===== config.mk =====
export PLATFORM = asap7
export DESIGN_NAME = seq_alu_flat
export DESIGN_NICKNAME = d
export VERILOG_FILES = /design/src/rtl/seq_alu_if.sv /design/src/rtl/seq_alu.sv /design/src/flat_wrapper.sv
export SDC_FILE = /design/constraint.sdc
export NUM_CORES = 1
export LEC_CHECK = 0
export BUFFER_PORTS_ARGS = -buffer_cell BUFx2_ASAP7_75t_R
export CORE_ASPECT_RATIO = 0.75
export CORE_MARGIN = 1.2
export CORE_UTILIZATION = 35
export CORNER = TC
export CTS_CLUSTER_DIAMETER = 5
export DETAILED_ROUTE_END_ITERATION = 8
export RECOVER_POWER = 100
export SLEW_MARGIN = 20
export SYNTH_ARGS = -nofsm -noshare
export SYNTH_HDL_FRONTEND = slang
export SYNTH_SLANG_ARGS = --single-unit
export TNS_END_PERCENT = 30

===== constraint.sdc =====
# times in ps, capacitances in fF
create_clock -name clk -period 540 [get_ports clk]
set_input_delay 54 -clock clk [delete_from_list [all_inputs] [get_ports clk]]
set_output_delay 54 -clock clk [all_outputs]
set_load 2 [all_outputs]

===== src/rtl/seq_alu_if.sv =====
// seq_alu_if: operation request/result handshake between decode and seq_alu.
// Latency: none, wiring only.
// Backpressure: in_valid/in_ready for requests, out_valid/out_ready for results.
interface seq_alu_if #(
    parameter int WIDTH = 16,
    parameter int IMM_W = 9
);
    logic             in_valid;
    logic             in_ready;
    logic [3:0]       op;
    logic [WIDTH-1:0] rn;
    logic [WIDTH-1:0] rm;
    logic [IMM_W-1:0] imm;
    logic             out_valid;
    logic             out_ready;
    logic [WIDTH-1:0] rd;
    logic             z;
    logic             n;
    logic             v;
    logic             c;
    logic             err;

    modport master (
        output in_valid, op, rn, rm, imm, out_ready,
        input  in_ready, out_valid, rd, z, n, v, c, err
    );

    modport slave (
        input  in_valid, op, rn, rm, imm, out_ready,
        output in_ready, out_valid, rd, z, n, v, c, err
    );
endinterface


===== src/rtl/seq_alu.sv =====
// seq_alu: handshaked ALU with one-bit-per-cycle shifts; SEQ_ALU_MUL_EN adds an iterative multiply.
// Latency: 1 cycle for single-cycle ops, k cycles for shift by k>0, WIDTH cycles for MUL.
// Backpressure: result held in DONE until out_ready; in_ready low while iterating.
module seq_alu #(
    parameter int WIDTH   = 16,
    parameter int IMM_W   = 9,
    parameter int SHAMT_W = $clog2(WIDTH)
) (
    input  logic     clk,
    input  logic     rst,
    seq_alu_if.slave bus
);
    typedef enum logic [1:0] {S_IDLE, S_SHIFT, S_DONE} state_t;

    localparam logic [3:0] OP_ADD  = 4'd0;
    localparam logic [3:0] OP_SUB  = 4'd1;
    localparam logic [3:0] OP_AND  = 4'd2;
    localparam logic [3:0] OP_OR   = 4'd3;
    localparam logic [3:0] OP_PASS = 4'd4;
    localparam logic [3:0] OP_ZEXT = 4'd5;
    localparam logic [3:0] OP_SEXT = 4'd6;
    localparam logic [3:0] OP_SHL  = 4'd7;
    localparam logic [3:0] OP_SHR  = 4'd8;
    localparam logic [3:0] OP_ASR  = 4'd9;
`ifdef SEQ_ALU_MUL_EN
    localparam logic [3:0] OP_MUL  = 4'd10;
`endif
    localparam int MSB = WIDTH - 1;

    state_t             r_state;
    logic [WIDTH-1:0]   r_rd;
    logic               r_z, r_n, r_v, r_c, r_err, r_out_valid;
    logic [3:0]         r_op;
    logic [SHAMT_W-1:0] r_cnt;
`ifdef SEQ_ALU_MUL_EN
    logic [WIDTH-1:0]   r_mhi;
    logic [WIDTH-1:0]   r_mcand;
    logic [WIDTH-1:0]   w_mhi_src;
    logic [WIDTH-1:0]   w_mcand_src;
    logic [WIDTH:0]     w_msum;
    logic [WIDTH-1:0]   w_mhi_next;
`endif

    logic               w_in_ready;
    logic               w_accept;
    logic               w_iter;
    logic [SHAMT_W-1:0] w_k;
    logic [SHAMT_W-1:0] w_cnt_init;
    logic [3:0]         w_sop;
    logic [WIDTH-1:0]   w_src;
    logic [WIDTH-1:0]   w_step;
    logic               w_step_bit;
    logic [WIDTH:0]     w_sum;
    logic [WIDTH-1:0]   w_res;
    logic               w_res_v, w_res_c, w_res_err;

    assign w_in_ready = (r_state == S_IDLE) || ((r_state == S_DONE) && bus.out_ready);
    assign w_accept   = bus.in_valid && w_in_ready;
    assign w_k        = bus.rm[SHAMT_W-1:0];

    always_comb begin
        w_iter     = 1'b0;
        w_cnt_init = w_k - 1'b1;
        if ((bus.op == OP_SHL) || (bus.op == OP_SHR) || (bus.op == OP_ASR))
            w_iter = (w_k != '0);
`ifdef SEQ_ALU_MUL_EN
        if (bus.op == OP_MUL) begin
            w_iter     = 1'b1;
            w_cnt_init = SHAMT_W'(WIDTH - 1);
        end
`endif
    end

    // One iteration step; the accept cycle performs the first step so the
    // result lands after exactly k (or WIDTH) clock edges.
    always_comb begin
        w_sop      = w_accept ? bus.op : r_op;
        w_src      = w_accept ? bus.rn : r_rd;
        w_step     = w_src;
        w_step_bit = 1'b0;
`ifdef SEQ_ALU_MUL_EN
        if (w_accept && (bus.op == OP_MUL))
            w_src = bus.rm;
        w_mhi_src   = w_accept ? '0 : r_mhi;
        w_mcand_src = w_accept ? bus.rn : r_mcand;
        w_msum      = {1'b0, w_mhi_src} + (w_src[0] ? {1'b0, w_mcand_src} : '0);
        w_mhi_next  = w_msum[WIDTH:1];
`endif
        case (w_sop)
            OP_SHL: begin
                w_step_bit = w_src[MSB];
                w_step     = {w_src[MSB-1:0], 1'b0};
            end
            OP_SHR: begin
                w_step_bit = w_src[0];
                w_step     = {1'b0, w_src[MSB:1]};
            end
            OP_ASR: begin
                w_step_bit = w_src[0];
                w_step     = {w_src[MSB], w_src[MSB:1]};
            end
`ifdef SEQ_ALU_MUL_EN
            OP_MUL: begin
                w_step     = {w_msum[0], w_src[MSB:1]};
                w_step_bit = |w_mhi_next;
            end
`endif
            default: ;
        endcase
    end

    always_comb begin
        w_sum     = '0;
        w_res     = '0;
        w_res_v   = 1'b0;
        w_res_c   = 1'b0;
        w_res_err = 1'b0;
        case (bus.op)
            OP_ADD: begin
                w_sum   = {1'b0, bus.rn} + {1'b0, bus.rm};
                w_res   = w_sum[MSB:0];
                w_res_c = w_sum[WIDTH];
                w_res_v = (bus.rn[MSB] == bus.rm[MSB]) && (w_res[MSB] != bus.rn[MSB]);
            end
            OP_SUB: begin
                w_sum   = {1'b0, bus.rn} + {1'b0, ~bus.rm} + (WIDTH+1)'(1);
                w_res   = w_sum[MSB:0];
                w_res_c = w_sum[WIDTH];
                w_res_v = (bus.rn[MSB] != bus.rm[MSB]) && (w_res[MSB] != bus.rn[MSB]);
            end
            OP_AND:  w_res = bus.rn & bus.rm;
            OP_OR:   w_res = bus.rn | bus.rm;
            OP_PASS: w_res = bus.rn;
            OP_ZEXT: w_res = {{(WIDTH-IMM_W){1'b0}}, bus.imm};
            OP_SEXT: w_res = {{(WIDTH-IMM_W){bus.imm[IMM_W-1]}}, bus.imm};
            OP_SHL, OP_SHR, OP_ASR: w_res = bus.rn;
`ifdef SEQ_ALU_MUL_EN
            OP_MUL:  w_res = '0;
`endif
            default: w_res_err = 1'b1;
        endcase
    end

    always_ff @(posedge clk or posedge rst) begin
        if (rst) begin
            r_state     <= S_IDLE;
            r_rd        <= '0;
            r_z         <= 1'b0;
            r_n         <= 1'b0;
            r_v         <= 1'b0;
            r_c         <= 1'b0;
            r_err       <= 1'b0;
            r_out_valid <= 1'b0;
            r_op        <= '0;
            r_cnt       <= '0;
`ifdef SEQ_ALU_MUL_EN
            r_mhi       <= '0;
            r_mcand     <= '0;
`endif
        end else begin
            case (r_state)
                S_SHIFT: begin
                    r_rd  <= w_step;
                    r_c   <= w_step_bit;
                    r_cnt <= r_cnt - 1'b1;
`ifdef SEQ_ALU_MUL_EN
                    r_mhi <= w_mhi_next;
`endif
                    if (r_cnt == SHAMT_W'(1)) begin
                        r_state     <= S_DONE;
                        r_out_valid <= 1'b1;
                        r_z         <= (w_step == '0);
                        r_n         <= w_step[MSB];
                    end
                end
                default: begin
                    if (w_accept) begin
                        r_op  <= bus.op;
                        r_err <= w_res_err;
                        r_v   <= 1'b0;
                        if (w_iter) begin
                            r_rd  <= w_step;
                            r_c   <= w_step_bit;
                            r_cnt <= w_cnt_init;
`ifdef SEQ_ALU_MUL_EN
                            r_mhi   <= w_mhi_next;
                            r_mcand <= bus.rn;
`endif
                            if (w_cnt_init == '0) begin
                                r_state     <= S_DONE;
                                r_out_valid <= 1'b1;
                                r_z         <= (w_step == '0);
                                r_n         <= w_step[MSB];
                            end else begin
                                r_state     <= S_SHIFT;
                                r_out_valid <= 1'b0;
                            end
                        end else begin
                            r_rd        <= w_res;
                            r_z         <= (w_res == '0);
                            r_n         <= w_res[MSB];
                            r_v         <= w_res_v;
                            r_c         <= w_res_c;
                            r_state     <= S_DONE;
                            r_out_valid <= 1'b1;
                        end
                    end else if ((r_state == S_DONE) && bus.out_ready) begin
                        r_state     <= S_IDLE;
                        r_out_valid <= 1'b0;
                    end
                end
            endcase
        end
    end

    assign bus.in_ready  = w_in_ready;
    assign bus.out_valid = r_out_valid;
    assign bus.rd        = r_rd;
    assign bus.z         = r_z;
    assign bus.n         = r_n;
    assign bus.v         = r_v;
    assign bus.c         = r_c;
    assign bus.err       = r_err;
endmodule


===== src/flat_wrapper.sv =====
// flat-port wrapper written by rule: the top's interface ports become plain ports
module seq_alu_flat 
#(
    parameter int WIDTH   = 16,
    parameter int IMM_W   = 9,
    parameter int SHAMT_W = $clog2(WIDTH)
)
  (clk, rst, bus_in_valid, bus_op, bus_rn, bus_rm, bus_imm, bus_out_ready, bus_in_ready, bus_out_valid, bus_rd, bus_z, bus_n, bus_v, bus_c, bus_err);
  seq_alu_if #(.WIDTH(WIDTH), .IMM_W(IMM_W)) bus_i ();
  input  logic clk;
  input  logic rst;
  input wire logic [$bits(bus_i.in_valid)-1:0] bus_in_valid;
  input wire logic [$bits(bus_i.op)-1:0] bus_op;
  input wire logic [$bits(bus_i.rn)-1:0] bus_rn;
  input wire logic [$bits(bus_i.rm)-1:0] bus_rm;
  input wire logic [$bits(bus_i.imm)-1:0] bus_imm;
  input wire logic [$bits(bus_i.out_ready)-1:0] bus_out_ready;
  output wire logic [$bits(bus_i.in_ready)-1:0] bus_in_ready;
  output wire logic [$bits(bus_i.out_valid)-1:0] bus_out_valid;
  output wire logic [$bits(bus_i.rd)-1:0] bus_rd;
  output wire logic [$bits(bus_i.z)-1:0] bus_z;
  output wire logic [$bits(bus_i.n)-1:0] bus_n;
  output wire logic [$bits(bus_i.v)-1:0] bus_v;
  output wire logic [$bits(bus_i.c)-1:0] bus_c;
  output wire logic [$bits(bus_i.err)-1:0] bus_err;
  assign bus_i.in_valid = bus_in_valid;
  assign bus_i.op = bus_op;
  assign bus_i.rn = bus_rn;
  assign bus_i.rm = bus_rm;
  assign bus_i.imm = bus_imm;
  assign bus_i.out_ready = bus_out_ready;
  assign bus_in_ready = bus_i.in_ready;
  assign bus_out_valid = bus_i.out_valid;
  assign bus_rd = bus_i.rd;
  assign bus_z = bus_i.z;
  assign bus_n = bus_i.n;
  assign bus_v = bus_i.v;
  assign bus_c = bus_i.c;
  assign bus_err = bus_i.err;
  seq_alu #(.WIDTH(WIDTH), .IMM_W(IMM_W), .SHAMT_W(SHAMT_W)) u_core (.clk(clk), .rst(rst), .bus(bus_i));
endmodule

== Word level (Yosys, flattened, before mapping) ==
Index checks and enable logic that the tools add are counted.

* Bits in registers: 32
* Word-level logic and storage cells: 104
* Bits of input ports: 49
* Output and inout bits: 23

* Add/subtract/negate cells: 5
* Equal/unequal tests: 21
* Multiplexer cells: 41
* Bitwise gates (word level): 4
* Reduce and logical (&&, ||, !) cells: 23

{| class="wikitable"
|+ Operator list
! kind !! count
|-
| one-hot mux 16 bit (7 select lines) || 1
|-
| 2-to-1 mux 16 bit || 4
|-
| one-hot mux 16 bit (3 select lines) || 1
|-
| adder 16 x 16 -> 17 bit || 2
|-
| logical NOT 16 bit || 2
|-
| 2-to-1 mux 1 bit || 22
|-
| == test 4 x 3 -> 1 bit (second input constant) || 5
|-
| adder 17 x 1 -> 17 bit (second input constant) || 1
|-
| AND 16 bit || 1
|-
| == test 4 bit (second input constant) || 4
|-
| 2-to-1 mux 4 bit || 4
|-
| inverter 16 bit || 1
|-
| bitwise OR 16 bit || 1
|-
| 2-to-1 mux 2 bit || 6
|-
| OR reduction 10 bit || 1
|-
| == test 4 x 1 -> 1 bit (second input constant) || 2
|-
| == test 4 x 2 -> 1 bit (second input constant) || 2
|-
| logical NOT 4 bit || 2
|-
| subtractor 4 x 1 -> 4 bit (second input constant) || 2
|-
| one-hot mux 1 bit (2 select lines) || 3
|-
| AND reduction 2 bit || 3
|-
| logical AND 1 bit || 4
|-
| nonzero test 2 bit || 2
|-
| nonzero test 4 bit || 1
|-
| 13 further kinds || 17
|}

== Longest topological paths before layout ==
Gate-level depths: netlist of run 1.

* Depth after elaboration: 12
* Gate-level depth with buffers: 14
* Mapped depth without buffers: 13

== Least setup slack after synthesis of run 1 ==
Ideal clock, no wire load.

* Path type: input -> register
* Start point: input port bus_rm[0]
* End point: register u_core.r_z (netlist: u_core.bus.z)
* Data required time: 511.5 ps
* Cell stages on the path: 14
* Library setup time: 28.5 ps
* Buffers on the path: 1
* Arrival time: 463.0 ps
* Path slack: 48.5 ps
* Cells stage by stage: BUFx3 > INVx1 > NOR2x1 > FAx1 > MAJx2 > MAJx2 > AOI221x1 > AO221x1 > OR4x1 > AO21x1 > OR5x1 > OR4x1 > OR4x1 > AOI22x1

* Longest elaborated chain between the ends: 8
* Elaborated cells on any way between the ends: 17
* Classes of those cells: add/sub (4); eq/ne (1); mux (5); bitwise (3); reduce/logical (4)

{| class="wikitable"
|+ RTL lines
! item !! line !! RTL
|-
| start: declaration || flat_wrapper.sv:15 || <nowiki>input wire logic [$bits(bus_i.rm)-1:0] bus_rm;</nowiki>
|-
| inverter 16 bit || seq_alu.sv:126 || <nowiki>w_sum = {1'b0, bus.rn} + {1'b0, ~bus.rm} + (WIDTH+1)'(1);</nowiki>
|-
| adder 16 x 16 -> 17 bit || seq_alu.sv:126 ||
|-
| adder 17 x 1 -> 17 bit || seq_alu.sv:126 ||
|-
| one-hot mux 16 bit (7 select lines) || seq_alu.sv:118 || <nowiki>case (bus.op)</nowiki>
|-
| logical NOT 16 bit || seq_alu.sv:200 || <nowiki>r_z <= (w_res == '0);</nowiki>
|-
| 2-to-1 mux 1 bit || seq_alu.sv:181 || <nowiki>if (w_iter) begin</nowiki>
|-
| 2-to-1 mux 1 bit || seq_alu.sv:177 || <nowiki>if (w_accept) begin</nowiki>
|-
| 2-to-1 mux 1 bit || seq_alu.sv:161 || <nowiki>case (r_state)</nowiki>
|-
| end signal: assignment || seq_alu.sv:172 || <nowiki>r_z <= (w_step == '0);</nowiki>
|-
| end signal: assignment || seq_alu.sv:192 || <nowiki>r_z <= (w_step == '0);</nowiki>
|-
| end signal: assignment || seq_alu.sv:200 ||
|-
| end: declaration || seq_alu.sv:32 || <nowiki>logic r_z, r_n, r_v, r_c, r_err, r_out_valid;</nowiki>
|}

Parallel ways exist; a longest one is shown, timed or not. The select of a mux whose other input is x is not followed.
A chain may end at the register's enable or synchronous reset.

== Worst setup path after layout of run 1 ==
* Start point: register u_core.r_state[1]
* End point: register u_core.r_z (netlist: u_core.bus.z)

* Longest elaborated chain between the ends: 12
* Elaborated cells on any way between the ends: 22
* Classes of those cells: eq/ne (7); mux (8); reduce/logical (7)

{| class="wikitable"
|+ RTL lines
! item !! line !! RTL
|-
| start: declaration || seq_alu.sv:30 || <nowiki>state_t r_state;</nowiki>
|-
| start signal: assignment || seq_alu.sv:146 || <nowiki>r_state <= S_IDLE;</nowiki>
|-
| start signal: assignment || seq_alu.sv:170 || <nowiki>r_state <= S_DONE;</nowiki>
|-
| start signal: assignment || seq_alu.sv:190 || <nowiki>r_state <= S_DONE;</nowiki>
|-
| == test 2 bit || seq_alu.sv:57 || <nowiki>assign w_in_ready = (r_state == S_IDLE) || ((r_state == S_DONE) && bus.out_ready);</nowiki>
|-
| logical AND 1 bit || seq_alu.sv:57 ||
|-
| logical OR 1 bit || seq_alu.sv:57 ||
|-
| logical AND 1 bit || seq_alu.sv:58 || <nowiki>assign w_accept = bus.in_valid && w_in_ready;</nowiki>
|-
| 2-to-1 mux 4 bit || seq_alu.sv:77 || <nowiki>w_sop = w_accept ? bus.op : r_op;</nowiki>
|-
| == test 4 bit / == test 4 x 3 -> 1 bit (equally long branches) || seq_alu.sv:89 || <nowiki>case (w_sop)</nowiki>
|-
| one-hot mux 16 bit (3 select lines) || seq_alu.sv:89 ||
|-
| logical NOT 16 bit || seq_alu.sv:172, seq_alu.sv:192 ||
|-
| 2-to-1 mux 1 bit || seq_alu.sv:189 || <nowiki>if (w_cnt_init == '0) begin</nowiki>
|-
| 2-to-1 mux 1 bit || seq_alu.sv:181 ||
|-
| 2-to-1 mux 1 bit || seq_alu.sv:177 ||
|-
| 2-to-1 mux 1 bit || seq_alu.sv:161 ||
|}

Parallel ways exist; a longest one is shown, timed or not. The select of a mux whose other input is x is not followed.

==> impl_metrics.env, run 1 <==
export IMPL_num_rows=45
export IMPL_async_reset_ff_frac=1.00
export IMPL_numPortBuffers=71
export IMPL_ys_ff_latch=31
export IMPL_fp_dieH_um=14.8
export IMPL_cts_root_buf="BUFx4"
export IMPL_setup_violations=0
export IMPL_wl_mm=1.95
export IMPL_placed_cells=782
export IMPL_wire_per_inst_um=2.46
export IMPL_synth_area_leader_cell="DFFASRHQNx1"
export IMPL_synth_area_top_cells="DFFASRHQNx1, AO21x1, AND2x2"
export IMPL_numCtsBuffers=5
export IMPL_fin_skew_ps=3.37
export IMPL_post_cts_resized=0
export IMPL_cts_tree="built"
export IMPL_worstHoldPathType="in -> reg"
export IMPL_hold_ws_ps=24.6
export IMPL_slowest_delay_ps=73
export IMPL_yosysWarnings=1
export IMPL_drive_above_1_share=0.416
export IMPL_cp_start_kind="flip-flop"
export IMPL_crit_arrival_ps=518
export IMPL_path_clk_slew_ps=22
export IMPL_hold_viol=0
export IMPL_p_switching_uw=259
export IMPL_clockBufferDepth=2
export IMPL_cp_required_ps=578
export IMPL_finalCritPeriodShare=0.890
export IMPL_ant_nets=0
export IMPL_grt_usage=0.0807
export IMPL_fin_nets=750
export IMPL_cts_max_level=2
export IMPL_die_x_um=19.0
export IMPL_postSynthAreaPerCell_um2=0.116
export IMPL_die_area_um2=281
export IMPL_hold_buffers=0
export IMPL_relSlewSlack=0.532
export IMPL_status="completed"
export IMPL_synth_area_um2=72.0
export IMPL_p_leak_nw=58.3
export IMPL_path_max_fanout=20
export IMPL_fillers=1018
export IMPL_slew_violations=0
export IMPL_combPwrFrac=0.700
export IMPL_first_pass_iters=4
export IMPL_routed_via_density=8.21
export IMPL_synth_top_area_frac=0.163
export IMPL_clk_latency_ps=56
export IMPL_endpoint_kind="flip-flop"
export IMPL_clock_sinks=31
export IMPL_timing_setup_tns_ps=0
export IMPL_cp_buffers_inverters=2
export IMPL_start_util=0.359
export IMPL_maxCapViolCount=0
export IMPL_min_period_ps=480
export IMPL_cpMostUsedCell="AO21x1"
export IMPL_critPathSlowestCell="INVx1"
export IMPL_peakVddDrop_uv=4110
export IMPL_area_growth_synth_to_final_pct=10.0
export IMPL_synthFlopType="DFFASRHQNx1"
export IMPL_rsz0062_at_grt="no"
export IMPL_cts_setup_buffers=0
export IMPL_gp_congestion=0.563
export IMPL_p_sw_frac=0.442
export IMPL_drtIter0Drc=195
export IMPL_core_area_um2=201
export IMPL_crit_type="reg -> reg"
export IMPL_p_int_uw=327
export IMPL_io_pins=72
export IMPL_fin_cells=790
export IMPL_crit_chain="OA211x2 > BUFx2 > INVx1 > AO21x1 > AO22x1 > AO21x1 > OR4x1 > OR3x1 > OA21x2 > AOI22x1"
export IMPL_overflow=0
export IMPL_diodes=0
export IMPL_regArea_um2=11.8
export IMPL_fmaxAchievable_ghz=2.08
export IMPL_synth_cells=623
export IMPL_drcViolationCount=0
export IMPL_cp_top_family="compound AO/OA/AOI/OAI gates"
export IMPL_multi_input_area_um2=53.6
export IMPL_clock_power_share=0.090
export IMPL_ys_seq_area_frac=0.163
export IMPL_grt_max_degree=32
export IMPL_grt_pass1_vias=5619
export IMPL_dp_hpwl_mm=1.60
export IMPL_vias=6489
export IMPL_powerDensity_mw_per_mm2=7390
export IMPL_pwr_share_seq=0.210
export IMPL_yosysUniqueCellTypes=45
export IMPL_worst_slew_pin_slew_ps=150
export IMPL_grt_pass1_wl_mm=2.99
-- sequential cells by signal (all words and copies together), names as in the netlist --
signal	cells
u_core.bus.c	1
u_core.bus.err	1
u_core.bus.n	1
u_core.bus.rd	16
u_core.bus.v	1
u_core.bus.z	1
u_core.r_cnt	4
u_core.r_op	4
u_core.r_state	2
-- path summary, 6_finish.rpt --
path / slack [ps] / depth (start not counted) / from / endpoint
setup / recovery: 60 / 10 / u_core.r_state[1] / u_core.bus.z
hold / removal: 25 / 3 / bus_out_ready / u_core.r_state[1]
setup reg to reg: 60 / 10 / u_core.r_state[1] / u_core.bus.z
hold reg to reg: 59 / 1 / u_core.bus.z / u_core.bus.z
max in group asynchronous: 460 / 3 / rst / u_core.r_op[2]
min in group asynchronous: 43 / 3 / rst / u_core.bus.c
-- logic make-up after synthesis --
family | share of synthesized area
buffers and inverters | 0.0923
AOI/OAI and AO/OA | 0.388
other | 0.000607
adders and majority gates | 0.0530
and+or+nand+nor | 0.229
xor gates and xnor gates | 0.0739
DFF | 0.163
-- cells in the final DEF, fill, tap and decap left out, types with 16 or more instances in the layout --
| cell | n |
|---|---|
| OA211x2 | 20 |
| XOR2x2 | 18 |
| AO22x1 | 17 |
| OA21x2 | 20 |
| NAND2x1 | 19 |
| INVx1 | 66 |
| BUFx2 | 77 |
| AO21x1 | 88 |
| OR2x2 | 20 |
| AO221x1 | 25 |
| NOR2x1 | 21 |
| TIEHIx1 | 31 |
| DFFASRHQNx1 | 31 |
| OR3x1 | 16 |
| MAJx2 | 26 |
| AND2x2 | 57 |
| AND3x1 | 25 |
-- synthesized netlist by cell type (12+ instances only) --
master,instances
AND2x2,57
AND3x1,25
AO21x1,87
AO221x1,25
AO22x1,17
AO32x1,12
AOI21x1,14
BUFx2,28
DFFASRHQNx1,31
INVx1,66
MAJx2,26
NAND2x1,19
NOR2x1,21
OA211x2,20
OA21x2,20
OAI21x1,15
OR2x2,20
OR3x1,16
XNOR2x2,13
XOR2x2,18
-- metrics by stage --
stage	cell area (um^2)	util	setup slack (ps)	power (mW)
global route	79.3	0.395	43.1	0.609
CTS	79.3	0.395	77.7	0.587
floorplan	73.4	-	48.5	0.467
finish	79.3	0.395	59.5	0.586
global placement	78.5	0.391	21.9	0.532
detailed placement	78.5	0.391	18.1	0.535
-- final cells by class --
| cell class | instances | area share |
|---|---|---|
| tap | 90 | 0.0331 |
| sequential | 31 | 0.148 |
| timing repair buffer | 82 | 0.0767 |
| tie | 31 | 0.0171 |
| clock buffer | 8 | 0.0109 |
| inverter | 68 | 0.0379 |
| multi-input combinational | 480 | 0.676 |
-- metal layers --
metal | track usage | wire [um] | vias to the layer above
M7 | 0 | 0 | -
M6 | 0 | 0 | 0
M5 | 0.00871 | 29 | 2
M4 | 0.0278 | 238 | 42
M3 | 0.141 | 826 | 475
M2 | 0.216 | 853 | 3594
M1 | - | - | 2376
-- worst min-delay path, cell delays in order --
cell,delay [ps]
BUFx2,15
NAND2x1,8
AO21x1,19
-- power groups by stage --
stage | Combinational [mW] | Sequential (mW) | Clock, mW
finish | 0.410 | 0.123 | 0.0528
global route | 0.430 | 0.124 | 0.0556
global placement | 0.407 | 0.124 | 0
floorplan | 0.343 | 0.124 | 0
detailed placement | 0.410 | 0.125 | 0
CTS | 0.411 | 0.123 | 0.0532
Power figures use the tool's default switching activity.
==> inputs of run 2 (changes only) <==
--- a/config.mk
+++ b/config.mk
@@ -10,8 +10,11 @@
 export CORE_MARGIN = 1.2
 export CORE_UTILIZATION = 35
 export CORNER = TC
+export CTS_BUF_LIST = BUFx16f_ASAP7_75t_R
 export CTS_CLUSTER_DIAMETER = 5
 export DETAILED_ROUTE_END_ITERATION = 8
+export HOLD_SLACK_MARGIN = 15.0
+export PLACE_DENSITY = 0.61
 export RECOVER_POWER = 100
 export SLEW_MARGIN = 20
 export SYNTH_ARGS = -nofsm -noshare
==> run 2 against run 1 <==
Die area did not move. Core utilization up 0.38 points. Via count grew 0.77%. Setup slack worse by 7.4 ps. Critical path type unchanged.
==> impl_metrics.env, run 2 (synthesis results as in run 1) <==
export IMPL_status="completed"
export IMPL_fin_skew_ps=2.39
export IMPL_io_pins=72
export IMPL_critPathSlowestCell="INVx1"
export IMPL_core_area_um2=201
export IMPL_p_leak_nw=59.8
export IMPL_pre_cts_ws_ps=16.3
export IMPL_slowest_delay_ps=74
export IMPL_overflow=0
export IMPL_die_area_um2=281
export IMPL_combPwrFrac=0.650
export IMPL_clk_latency_ps=41
export IMPL_clockBufferDepth=2
export IMPL_grt_max_degree=32
export IMPL_fillers=1004
export IMPL_grt_usage=0.0829
export IMPL_fmaxAchievable_ghz=2.05
export IMPL_hold_viol=0
export IMPL_start_util=0.359
export IMPL_p_switching_uw=268
export IMPL_num_rows=45
export IMPL_grt_pass1_vias=5728
export IMPL_p_sw_frac=0.424
export IMPL_placed_cells=781
export IMPL_post_cts_resized=0
export IMPL_r2r_setup_slack_ps=52
export IMPL_worst_slew_pin_slew_ps=146
export IMPL_cpMostUsedCell="AO21x1"
export IMPL_drive_above_1_share=0.414
export IMPL_drtIter0Drc=184
export IMPL_r2r_end="u_core.bus.z"
export IMPL_wire_per_inst_um=2.51
export IMPL_setup_violations=0
export IMPL_dp_hpwl_mm=1.61
export IMPL_rsz0062_at_grt="no"
export IMPL_path_max_fanout=21
export IMPL_fin_nets=749
export IMPL_diodes=0
export IMPL_powerDensity_mw_per_mm2=7890
export IMPL_fp_dieH_um=14.8
export IMPL_cts_max_level=2
export IMPL_worstHoldPathType="in -> reg"
export IMPL_total_power_uw=631
export IMPL_postLayoutSetupSlackWorst_ps=52.2
export IMPL_slew_violations=0
export IMPL_crit_arrival_ps=508
export IMPL_holdCritStartpoint="bus_out_ready"
export IMPL_clock_sinks=31
export IMPL_finalCritPeriodShare=0.903
export IMPL_hold_buffers=0
export IMPL_die_x_um=19.0
export IMPL_mostFrequentLayoutCells="AO21x1, BUFx2, INVx1"
export IMPL_numPortBuffers=71
export IMPL_path_clk_slew_ps=10
export IMPL_timing_setup_tns_ps=0
export IMPL_largest_register_ffs=16
export IMPL_routed_via_density=8.30
export IMPL_clock_power_share=0.153
export IMPL_area_growth_synth_to_final_pct=11.1
export IMPL_endpoint_kind="flip-flop"
export IMPL_route_layer_m2_wl_um=809
export IMPL_m4_length_um=267
export IMPL_pwr_share_seq=0.196
export IMPL_first_pass_iters=4
export IMPL_p_int_uw=363
export IMPL_drcViolationCount=0
export IMPL_timing_rr_start="u_core.r_state[1]"
export IMPL_min_period_ps=488
export IMPL_cts_tree="built"
export IMPL_cts_setup_buffers=0
export IMPL_crit_chain="OA211x2 > BUFx2 > INVx1 > AO21x1 > AO22x1 > AO21x1 > OR4x1 > OR3x1 > OA21x2 > AOI22x1"
export IMPL_cp_required_ps=560
export IMPL_numCtsBuffers=5
export IMPL_grt_pass1_wl_mm=3.06
export IMPL_route_m3_wl_um=876
export IMPL_relSlewSlack=0.545
export IMPL_layout_commonest_cell="AO21x1"
export IMPL_crit_type="reg -> reg"
export IMPL_ant_nets=0
export IMPL_hold_path_depth=3
export IMPL_cts_root_buf="BUFx16f"
export IMPL_cp_start_kind="flip-flop"
export IMPL_vias=6539
export IMPL_peakVddDrop_uv=4680
export IMPL_r2r_worst_path_cells=10
export IMPL_wl_mm=1.98
export IMPL_gp_congestion=0.550
export IMPL_maxCapViolCount=0
export IMPL_fin_cells=788
export IMPL_min_to="u_core.r_state[1]"
-- run 2: power by group through the flow --
stage | registers (mW) | clock network, mW | logic [mW]
CTS | 0.124 | 0.0964 | 0.410
global route | 0.125 | 0.0998 | 0.428
detailed placement | 0.125 | 0 | 0.409
finish | 0.124 | 0.0968 | 0.410
global placement | 0.125 | 0 | 0.406
floorplan | 0.124 | 0 | 0.343
-- run 2: cell type report --
type | instances | area, um^2 | share of cell area
sequential | 31 | 11.8 | 0.147
clock inverter | 2 | 0.117 | 0.00146
clock buffer | 5 | 1.60 | 0.0200
multi-input combinational | 480 | 53.6 | 0.670
inverter | 68 | 3.00 | 0.0375
tie | 31 | 1.36 | 0.0169
timing repair buffer | 81 | 5.99 | 0.0749
tap | 90 | 2.62 | 0.0328
-- run 2: worst max-delay path by stage --
stage,cells past startpoint,endpoint,from
floorplan,14,u_core.bus.z,bus_rm[0]
global placement,14,u_core.bus.z,bus_rm[0]
detailed placement,14,u_core.bus.z,bus_rm[0]
CTS,14,u_core.bus.z,bus_rm[0]
global route,10,u_core.bus.z,u_core.r_state[1]
finish,10,u_core.bus.z,u_core.r_state[1]
-- run 2: worst max-delay path, delay by kind of cell (launching register included) --
kind                   cells  cell delay, ps
buffers and inverters      2             130
DFF                        1              58
AOI/OAI and AO/OA          6             196
and+or+nand+nor            2              70
-- run 2: through the flow --
step                 util  instance area [um^2]  hold slack (ps)
floorplan               -                  73.4             55.1
global placement    0.390                  78.4             59.8
detailed placement  0.390                  78.4             59.6
CTS                 0.399                  80.1             42.2
global route        0.399                  80.0             45.0
finish              0.399                  80.0             43.9
-- run 2: layer usage --
layer	vias to the layer above	GRT usage	part of all wire
M5	0	0.00928	0.014
M4	42	0.0291	0.13
M1	2376	-	-
M7	-	0	0
M3	508	0.150	0.44
M2	3613	0.215	0.41
M6	0	0	0
